File: src/rtl/uart_cmd_parser_pkg.sv
// Shared constants for the UART framed-command parser.
// Frame layout is {SYNC, CMD, DATA, CSUM}.
package uart_cmd_parser_pkg;

  localparam logic [2:0] ST_SYNC = 3'd0;
  localparam logic [2:0] ST_CMD  = 3'd1;
  localparam logic [2:0] ST_DATA = 3'd2;
  localparam logic [2:0] ST_CSUM = 3'd3;
  localparam logic [2:0] ST_OUT  = 3'd4;

  localparam logic [7:0] DEF_SYNC_BYTE   = 8'hA5;
  localparam logic [7:0] DEF_CMD_ATTEMPT = 8'h01;
  localparam logic [7:0] DEF_CMD_PING    = 8'h02;

  localparam int DEF_TIMEOUT_CYC = 2000;
  localparam int DEF_TMO_W       = 16;

  // XOR of the three leading frame bytes.
  function automatic logic [7:0] frame_csum(
    input logic [7:0] s,
    input logic [7:0] c,
    input logic [7:0] d
  );
    return s ^ c ^ d;
  endfunction

endpackage

File: src/rtl/uart_cmd_parser_sat_cnt8.sv
// Saturating 8-bit event counter.
// Sticks at 8'hFF instead of wrapping.
module sat_cnt8 (
  input  logic       clk,
  input  logic       rst,
  input  logic       en,
  output logic [7:0] cnt
);

  // count enabled events, holding at all-ones
  always_ff @(posedge clk) begin
    if (rst) begin
      cnt <= '0;
    end else if (en && (cnt != 8'hFF)) begin
      cnt <= cnt + 8'd1;
    end
  end

endmodule

File: src/rtl/uart_cmd_parser.sv
// Framed-command parser between UART RX stream and the attempt FSM.
// Validates {SYNC,CMD,DATA,CSUM} frames, forwards ATTEMPT data bytes.
module uart_cmd_parser
  import uart_cmd_parser_pkg::*;
#(
  parameter logic [7:0] SYNC_BYTE   = DEF_SYNC_BYTE,
  parameter logic [7:0] CMD_ATTEMPT = DEF_CMD_ATTEMPT,
  parameter logic [7:0] CMD_PING    = DEF_CMD_PING,
  parameter int         TIMEOUT_CYC = DEF_TIMEOUT_CYC,
  parameter int         TMO_W       = DEF_TMO_W
) (
  input  logic       clk,
  input  logic       rst,
  input  logic [7:0] s_axis_tdata,
  input  logic       s_axis_tvalid,
  output logic       s_axis_tready,
  output logic [7:0] m_axis_tdata,
  output logic       m_axis_tvalid,
  input  logic       m_axis_tready,
  output logic       ping_pulse,
  output logic       err_pulse,
  output logic [7:0] frame_cnt,
  output logic [7:0] err_cnt,
  output logic       busy
);

  localparam logic [TMO_W-1:0] TMO_LAST =
    TMO_W'(TIMEOUT_CYC - 1);

  logic [2:0]       state_q;
  logic [2:0]       state_d;
  logic [7:0]       cmd_q;
  logic [7:0]       cmd_d;
  logic [7:0]       data_q;
  logic [7:0]       data_d;
  logic [TMO_W-1:0] tmr_q;
  logic [TMO_W-1:0] tmr_d;
  logic             ping_q;
  logic             ping_d;
  logic             err_q;
  logic             err_d;
  logic             frame_inc;
  logic             acc;
  logic             in_frame;
  logic             tmo;
  logic             csum_ok;

  assign s_axis_tready = (state_q != ST_OUT);
  assign acc           = s_axis_tvalid && s_axis_tready;

  assign in_frame = (state_q == ST_CMD)
                 || (state_q == ST_DATA)
                 || (state_q == ST_CSUM);

  // idle budget used up on this cycle with nothing arriving
  assign tmo = in_frame && !acc && (tmr_q == TMO_LAST);

  assign csum_ok =
    (s_axis_tdata == frame_csum(SYNC_BYTE, cmd_q, data_q));

  assign m_axis_tvalid = (state_q == ST_OUT);
  assign m_axis_tdata  = m_axis_tvalid ? data_q : 8'h00;
  assign busy          = (state_q != ST_SYNC);
  assign ping_pulse    = ping_q;
  assign err_pulse     = err_q;

  // next-state, latch and decision logic
  always_comb begin
    state_d   = state_q;
    cmd_d     = cmd_q;
    data_d    = data_q;
    tmr_d     = '0;
    ping_d    = 1'b0;
    err_d     = 1'b0;
    frame_inc = 1'b0;

    if (in_frame && !acc) begin
      tmr_d = tmr_q + 1'b1;
    end

    case (state_q)
      ST_SYNC: begin
        if (acc && (s_axis_tdata == SYNC_BYTE)) begin
          state_d = ST_CMD;
        end
      end
      ST_CMD: begin
        if (acc && (s_axis_tdata != SYNC_BYTE)) begin
          cmd_d   = s_axis_tdata;
          state_d = ST_DATA;
        end
      end
      ST_DATA: begin
        if (acc) begin
          data_d  = s_axis_tdata;
          state_d = ST_CSUM;
        end
      end
      ST_CSUM: begin
        if (acc) begin
          unique case (1'b1)
            csum_ok && (cmd_q == CMD_ATTEMPT): begin
              state_d   = ST_OUT;
              frame_inc = 1'b1;
            end
            csum_ok && (cmd_q == CMD_PING): begin
              state_d   = ST_SYNC;
              ping_d    = 1'b1;
              frame_inc = 1'b1;
            end
            default: begin
              state_d = ST_SYNC;
              err_d   = 1'b1;
            end
          endcase
        end
      end
      ST_OUT: begin
        if (m_axis_tready) begin
          state_d = ST_SYNC;
        end
      end
      default: begin
        state_d = ST_SYNC;
      end
    endcase

    if (tmo) begin
      state_d = ST_SYNC;
      err_d   = 1'b1;
      tmr_d   = '0;
    end
  end

  // register state, latched bytes, timer and pulses
  always_ff @(posedge clk) begin
    if (rst) begin
      state_q <= ST_SYNC;
      cmd_q   <= '0;
      data_q  <= '0;
      tmr_q   <= '0;
      ping_q  <= 1'b0;
      err_q   <= 1'b0;
    end else begin
      state_q <= state_d;
      cmd_q   <= cmd_d;
      data_q  <= data_d;
      tmr_q   <= tmr_d;
      ping_q  <= ping_d;
      err_q   <= err_d;
    end
  end

  sat_cnt8 u_frame_cnt (
    .clk (clk),
    .rst (rst),
    .en  (frame_inc),
    .cnt (frame_cnt)
  );

  sat_cnt8 u_err_cnt (
    .clk (clk),
    .rst (rst),
    .en  (err_d),
    .cnt (err_cnt)
  );

endmodule
File: config.mk
export PLATFORM = asap7
export DESIGN_NAME = uart_cmd_parser
export DESIGN_NICKNAME = d
export VERILOG_FILES = /design/src/rtl/uart_cmd_parser_pkg.sv /design/src/rtl/uart_cmd_parser_sat_cnt8.sv /design/src/rtl/uart_cmd_parser.sv
export SDC_FILE = /design/constraint.sdc
export NUM_CORES = 1
export LEC_CHECK = 0
export ABC_CLOCK_PERIOD_IN_PS = 785
export BUFFER_PORTS_ARGS = -buffer_cell BUFx2_ASAP7_75t_R
export CAP_MARGIN = 20
export CORE_MARGIN = 1.2
export CORE_UTILIZATION = 30
export CORNER = BC
export DETAILED_ROUTE_END_ITERATION = 10
export PLACE_DENSITY = 0.47
export RECOVER_POWER = 50
export REMOVE_ABC_BUFFERS = 1
export SYNTH_ARGS = -nofsm -noshare
export SYNTH_HDL_FRONTEND = slang
export SYNTH_HIERARCHICAL = 1
export SYNTH_MINIMUM_KEEP_SIZE = 0
export SYNTH_SLANG_ARGS = --single-unit
File: constraint.sdc
# times in ps, capacitances in fF
create_clock -name clk -period 785 [get_ports clk]
set_clock_uncertainty 20 [all_clocks]
set_input_delay 39.25 -clock clk [delete_from_list [all_inputs] [get_ports clk]]
set_output_delay 39.25 -clock clk [all_outputs]
set_load 1 [all_outputs]
==> results.sh, run 1 <==
export IMPL_drt_first_pass_iters=4
export IMPL_fmax_mhz=3470
export IMPL_endpoint_kind="flip-flop"
export IMPL_post_synth_cell_area_avg_sq_um=0.130
export IMPL_layout_drive_gt1_share_pct=35.1
export IMPL_cts_setup_buffers=0
export IMPL_cts_made_buffers=5
export IMPL_ys_warn_count=34
export IMPL_timing_rr_start="tmr_q[0]$_SDFF_PP0_"
export IMPL_num_rows=41
export IMPL_ctsLongestPathBuffers=2
export IMPL_core_area_sq_um=125
export IMPL_io_pins=41
export IMPL_grt_pass1_wl_mm=1.16
export IMPL_final_core_util_pct=35.8
export IMPL_synth_comb_area_leader="simple AND/OR/NAND/NOR gates"
export IMPL_die_x_microns=13.7
export IMPL_seq_area_frac_synth_pct=40.1
export IMPL_wl_per_cell_microns=1.64
export IMPL_hp_class="in2reg"
export IMPL_cp_required_ps=808
export IMPL_ff2ff_path_depth=9
export IMPL_grt_max_degree=19
export IMPL_worstSetupPathType="reg2reg"
export IMPL_wl_microns=700
export IMPL_ys_seq_elements=53
export IMPL_synth_simple_area_share_pct=29.8
export IMPL_path_max_fanout=6
export IMPL_overflow=0
export IMPL_antenna_cells=0
export IMPL_yosys_area_share_xor_xnor_pct=8.75
export IMPL_hold_ws_ps=4.88
export IMPL_powerDensity_nw_per_um2=4260
export IMPL_grt_use_total_pct=4.64
export IMPL_worstHoldEndpoint="state_q[2]$_SDFFE_PP0P_"
export IMPL_arrival_ps=312
export IMPL_clock_latency_ps=46
export IMPL_status="complete, no violations"
export IMPL_layout_min_cycle_time_ps=288
export IMPL_clock_root_buffer="BUFx4"
export IMPL_netlist_area_sq_um=38.5
export IMPL_path_clk_slew_ps=24
export IMPL_rsz0062_at_grt="no"
export IMPL_grt_pass1_vias=2470
export IMPL_r2r_end="u_err_cnt/cnt[6]$_SDFFE_PP0P_"
export IMPL_slew_viol_final=0
export IMPL_nNetsFinal=356
export IMPL_cts_hold_buf=10
export IMPL_hold_violations=0
export IMPL_vias=2578
export IMPL_hold_depth=4
export IMPL_hp_start="m_axis_tready"
export IMPL_ir_drop_mv=1.61
export IMPL_synth_cells=296
export IMPL_gp_congestion=0.529
export IMPL_htree_levels=2
export IMPL_cts_sinks=53
export IMPL_finalPower_w=0.000191
export IMPL_worst_slew_pin_slew_ps=106
export IMPL_die_area_sq_um=188
export IMPL_relSlewSlack_pct=67.0
export IMPL_cts_resized=0
export IMPL_port_buffers=40
export IMPL_yosys_area_share_adder_pct=0
export IMPL_layout_common_cells="DFFHQNx1 (53), BUFx2 (52), INVx1 (40), NAND2x1 (26), OA211x2 (23)"
export IMPL_die_h_microns=13.7
export IMPL_worstSetupStartpointType="flip-flop"
export IMPL_setup_violations=0
export IMPL_period_share_pct=36.7
export IMPL_synth_compound_area_share_pct=15.0
export IMPL_drt_initial_drc_count=59
export IMPL_drt_antenna_violating_nets=0
export IMPL_hpwl_microns=513
export IMPL_leakagePower_nw=27.4
export IMPL_initial_core_util_pct=30.8
export IMPL_vias_per_cell=6.04
export IMPL_syn2layout_area_growth_pct=16.2
export IMPL_drc=0
export IMPL_maxCapViolCount=0
export IMPL_final_common_cell="DFFHQNx1"
export IMPL_tns_ps=0
export IMPL_rrSetupSlack_ps=497
export IMPL_cts_tree="done"
export IMPL_synth_distinct_cells=27
[power breakdown]
| group | internal, W | switching (W) | total (W) |
|---|---|---|---|
| Clock | 0.0000355 | 0.0000332 | 0.0000688 |
| Combinational | 0.00000974 | 0.00000741 | 0.0000172 |
| Sequential | 0.000103 | 0.00000175 | 0.000105 |
[cell usage after synthesis]
cell | count | area, sq um
OR3x1 | 11 | 0.962
AND4x1 | 11 | 1.12
BUFx3 | 1 | 0.0875
BUFx2 | 8 | 0.583
INVx1 | 40 | 1.75
OR5x1 | 1 | 0.117
OR3x2 | 1 | 0.102
AO21x1 | 13 | 1.14
OA21x2 | 2 | 0.204
NOR2x2 | 1 | 0.146
AND2x2 | 8 | 0.700
DFFHQNx1 | 53 | 15.5
OR4x2 | 2 | 0.233
OR2x2 | 5 | 0.437
NAND2x1 | 26 | 2.27
OAI21x1 | 4 | 0.467
OA211x2 | 23 | 2.68
AND5x2 | 1 | 0.292
AND5x1 | 2 | 0.233
OR4x1 | 12 | 1.22
AND2x4 | 1 | 0.146
AOI211x1 | 4 | 0.700
AOI21x1 | 5 | 0.583
XNOR2x2 | 15 | 2.41
NOR2x1 | 19 | 1.66
AND3x1 | 21 | 1.84
XOR2x2 | 6 | 0.962
[metal layers]
layer / vias up / track usage [%] / wire length [microns]
M5: 0 / 1.99 / 30
M2: 1348 / 11.1 / 325
M6: 0 / 0 / 0
M7: - / 0 / 0
M1: 1107 / - / -
M4: 22 / 1.49 / 38
M3: 101 / 8.26 / 306
[worst max path at each step]
stage	from	end	slack (ps)	cells past startpoint
2_1_floorplan	tmr_q[0]$_SDFF_PP0_	u_err_cnt/cnt[6]$_SDFFE_PP0P_	508	9
3_3_place_gp	data_q[3]$_SDFFE_PP0P_	u_err_cnt/cnt[6]$_SDFFE_PP0P_	499	9
3_5_place_dp	data_q[3]$_SDFFE_PP0P_	u_err_cnt/cnt[6]$_SDFFE_PP0P_	496	9
4_1_cts	data_q[3]$_SDFFE_PP0P_	u_err_cnt/cnt[6]$_SDFFE_PP0P_	499	9
5_1_grt	tmr_q[0]$_SDFF_PP0_	u_err_cnt/cnt[6]$_SDFFE_PP0P_	487	9
6_report	tmr_q[0]$_SDFF_PP0_	u_err_cnt/cnt[6]$_SDFFE_PP0P_	497	9
[metrics by stage]
step / setup WS [ps] / cell area, sq um / std cells
2_1_floorplan: 508 / 37.8 / 287
3_3_place_gp: 499 / 43.1 / 409
3_5_place_dp: 496 / 43.1 / 409
4_1_cts: 499 / 45.0 / 427
5_1_grt: 487 / 44.7 / 427
6_report: 497 / 44.7 / 427
[registers in the layout (all words and copies together) (netlist names)]
signal           count
cmd_q                8
data_q               8
err_pulse            1
ping_pulse           1
state_q              3
tmr_q               16
u_err_cnt/cnt        8
u_frame_cnt/cnt      8
[worst max-delay path: stages, from the launching register on]
cell and delay, ps:
DFFHQNx1 52, OR4x1 38, NOR2x1 10, AND5x1 38, NAND2x1 13, NAND2x1 18
INVx1 11, OR4x1 34, OR3x1 26, OA211x2 24
[layout make-up]
type | count | area (sq um)
sequential | 53 | 15.5
fill | 626 | 80.2
inverter | 40 | 1.75
clock buffer | 8 | 1.09
timing repair buffer | 50 | 3.65
multi-input combinational | 194 | 20.4
tap | 82 | 2.39
[cell families after synthesis]
| family | count (synthesis) |
|---|---|
| simple gates | 122 |
| flops | 53 |
| compound gates | 51 |
| buf+inv | 49 |
| xor+xnor | 21 |
Power figures use the tool's default switching activity.
==> inputs of run 2 (changes only) <==
- ABC_AREA: unset -> 1
- ABC_CLOCK_PERIOD_IN_PS: 785 -> 235
- PLACE_DENSITY: 0.47 -> 0.48
- clock period: 785 -> 235 ps (I/O delays scaled with it)
==> run 2 against run 1 <==
Against the previous run:
- the run now ends with negative setup slack unresolved
- worst setup slack worse by 520 ps
- register-to-register slack worse by 520 ps
- synthesized cell count is 26% higher
- utilization is 2.7 points higher
- combinational power grew to 5.9 times the previous value
- routed wire length is 24% higher
- non-clock buffer count is 63 higher
- flip-flop and latch count stayed put
- global-route usage is 0.31 points higher
- first-iteration DRC count is 27% lower
- maximum frequency is 13% higher
- largest cell class unchanged
==> results.sh, run 2 <==
export IMPL_syn2layout_area_growth_pct=25.1
export IMPL_cts_made_buffers=5
export IMPL_worst_slew_pin_slew_ps=112
export IMPL_path_clk_slew_ps=23
export IMPL_ctsLongestPathBuffers=2
export IMPL_gp_congestion=0.526
export IMPL_final_common_cell="BUFx2"
export IMPL_initial_core_util_pct=30.8
export IMPL_drt_first_pass_iters=4
export IMPL_die_x_microns=14.8
export IMPL_cp_cell_sequence="XOR2x2 > XOR2x2 > NOR2x1 > NAND2x1 > NOR2x1 > OAI21x1 > NAND2x1 > NAND2x1 > BUFx3 > AND3x1 > AO21x1 > AND2x2"
export IMPL_post_synth_cell_area_avg_sq_um=0.124
export IMPL_p_comb_share_pct=16.0
export IMPL_slew_viol_final=0
export IMPL_seq_area_frac_synth_pct=33.4
export IMPL_layout_common_cells="BUFx2 (74), INVx1 (69), NAND2x1 (53), DFFHQNx1 (53), BUFx3 (40)"
export IMPL_ys_warn_count=34
export IMPL_crit_path_frequent_cell="NAND2x1"
export IMPL_p_clk_share_pct=28.9
export IMPL_synth_area_leaders="DFFHQNx1 (33%), NAND2x1 (10%), INVx1 (6.6%)"
export IMPL_overflow=0
export IMPL_cts_sinks=53
export IMPL_setup_violations=16
export IMPL_grt_pass1_wl_mm=1.44
export IMPL_hpwl_microns=641
export IMPL_worstSetupStartpointType="flip-flop"
export IMPL_ys_seq_elements=53
export IMPL_nNetsFinal=500
export IMPL_violations="negative setup slack"
export IMPL_worst_slack_ps=-20.5
export IMPL_grt_max_degree=18
export IMPL_core_area_sq_um=150
export IMPL_yosys_area_top_type="DFFHQNx1"
export IMPL_drc=0
export IMPL_leakagePower_nw=38.9
export IMPL_relSlewSlack_pct=65.0
export IMPL_maxCapViolCount=0
export IMPL_ir_drop_mv=3.20
export IMPL_max_stage_delay_ps=43
export IMPL_place_area_sq_um=54.0
export IMPL_drt_antenna_violating_nets=0
export IMPL_hp_class="in2reg"
export IMPL_cts_tree="done"
export IMPL_grt_use_total_pct=4.95
export IMPL_io_pins=41
export IMPL_rsz0062_at_grt="yes"
export IMPL_place_ws_ps=-35.4
export IMPL_clock_root_buffer="BUFx4"
export IMPL_wl_per_cell_microns=1.50
export IMPL_grt_pass1_vias=3205
export IMPL_p_sw_share_pct=25.9
export IMPL_status="finished with violations"
export IMPL_slowest_stage="DFFHQNx1"
export IMPL_seqPwrFrac_pct=55.1
export IMPL_cp_required_ps=254
export IMPL_layout_drive_gt1_share_pct=43.1
export IMPL_die_area_sq_um=220
export IMPL_vias=3287
export IMPL_path_max_fanout=3
export IMPL_netlist_area_sq_um=46.3
export IMPL_synth_top_cell_area_share_pct=33.4
export IMPL_port_buffers=40
export IMPL_htree_levels=2
export IMPL_layout_min_cycle_time_ps=256
export IMPL_drt_initial_drc_count=43
export IMPL_power_switching_w=0.000165
export IMPL_yosysMostFrequentCell="INVx1"
export IMPL_synth_cells=374
export IMPL_antenna_cells=0
export IMPL_synth_distinct_cells=31
export IMPL_worstSetupPathType="reg2reg"
export IMPL_fmax_mhz=3910
export IMPL_period_share_pct=109
export IMPL_vias_per_cell=5.68
export IMPL_p_int_w=0.000471
export IMPL_powerDensity_nw_per_um2=11000
export IMPL_wl_microns=867
export IMPL_die_h_microns=14.8
export IMPL_arrival_ps=274
export IMPL_synth_ff_type="DFFHQNx1"
export IMPL_fin_area_sq_um=57.9
export IMPL_hold_violations=0
export IMPL_largest_reg_flops=16
export IMPL_top_register="tmr_q"
export IMPL_async_flop_share_pct=0
export IMPL_num_rows=45
export IMPL_yosys_top_cells_count="INVx1 (70), DFFHQNx1 (53), NAND2x1 (53)"
export IMPL_hold_ws_ps=0.0324
export IMPL_endpoint_kind="flip-flop"
export IMPL_clock_latency_ps=46
-- run 2: cell count changes in the layout (fill, tap and decap cells not counted), sizes merged, moves of 9 or more --
cell   delta
OR4      -13
AOI21     +9
NOR2     +17
XNOR2    -15
INV      +34
OR3      -12
NAND2    +31
AND3     +16
BUF      +62
XOR2     +13
-- run 2: critical path, delay by kind of cell (launching register included) --
kind / cells / cell delay, ps
AND/OR/NAND/NOR: 7 / 93
AO/OA/AOI/OAI: 2 / 23
buffers and inverters: 1 / 17
flip-flops: 1 / 43
XOR/XNOR: 2 / 51
-- run 2: what timing repair did --
item                                    CTS  global route
endpoints found under the hold margin    36             0
setup buffers                             9             2
hold buffers                             29             0
gates resized for setup                   3             2
endpoints found under the setup margin   16            16
pin swaps                                20            14
-- run 2: final timing paths --
kind                     startpoint                       endpoint  slack [ps]  cells past startpoint
max          data_q[3]$_SDFFE_PP0P_  u_err_cnt/cnt[7]$_SDFFE_PP0P_         -21                     12
min                             rst  u_err_cnt/cnt[1]$_SDFFE_PP0P_        0.03                      6
max reg2reg  data_q[3]$_SDFFE_PP0P_  u_err_cnt/cnt[7]$_SDFFE_PP0P_         -21                     12
min reg2reg    tmr_q[10]$_SDFF_PP0_           tmr_q[10]$_SDFF_PP0_          26                      2
-- run 2: final cells by class --
class | count | area, sq um
clock buffers | 7 | 0.700
flip-flops and latches | 53 | 15.5
fillers | 774 | 92.3
multi-input cells | 242 | 27.0
clock inverters | 1 | 0.0729
repair buffers | 113 | 8.82
inverters | 73 | 3.28
well taps | 90 | 2.62
-- run 2: metrics by stage --
| stage | instances | TNS [ps] | power [W] | utilization, % |
|---|---|---|---|---|
| floorplan | 368 | -279 | 0.000428 | - |
| global placement | 531 | -286 | 0.000455 | 36.0 |
| detailed placement | 531 | -317 | 0.000454 | 36.0 |
| CTS | 577 | -230 | 0.000643 | 38.5 |
| global route | 579 | -364 | 0.000654 | 38.5 |
| finish | 579 | -201 | 0.000636 | 38.5 |
-- run 2: cell families after synthesis --
| logic type | Yosys count | share of synthesized area [%] |
|---|---|---|
| buffers and inverters | 79 | 8.60 |
| and+or+nand+nor | 160 | 36.0 |
| xor gates and xnor gates | 19 | 6.58 |
| AOI/OAI and AO/OA | 63 | 15.4 |
| DFF | 53 | 33.4 |
-- run 2: power groups by stage --
stage                     logic [W]  clock network [W]  registers [W]
after floorplan           0.0000620                  0       0.000366
after global placement    0.0000899                  0       0.000365
after detailed placement  0.0000896                  0       0.000365
after CTS                  0.000103           0.000190       0.000351
after global routing       0.000107           0.000197       0.000351
final                      0.000101           0.000184       0.000351
-- run 2: per-layer routing --
layer | global-route usage, % | wire length, microns
M2 | 12.2 | 425
M3 | 8.86 | 381
M4 | 1.33 | 35
M5 | 1.77 | 25
M6 | 0 | 0
M7 | 0 | 0
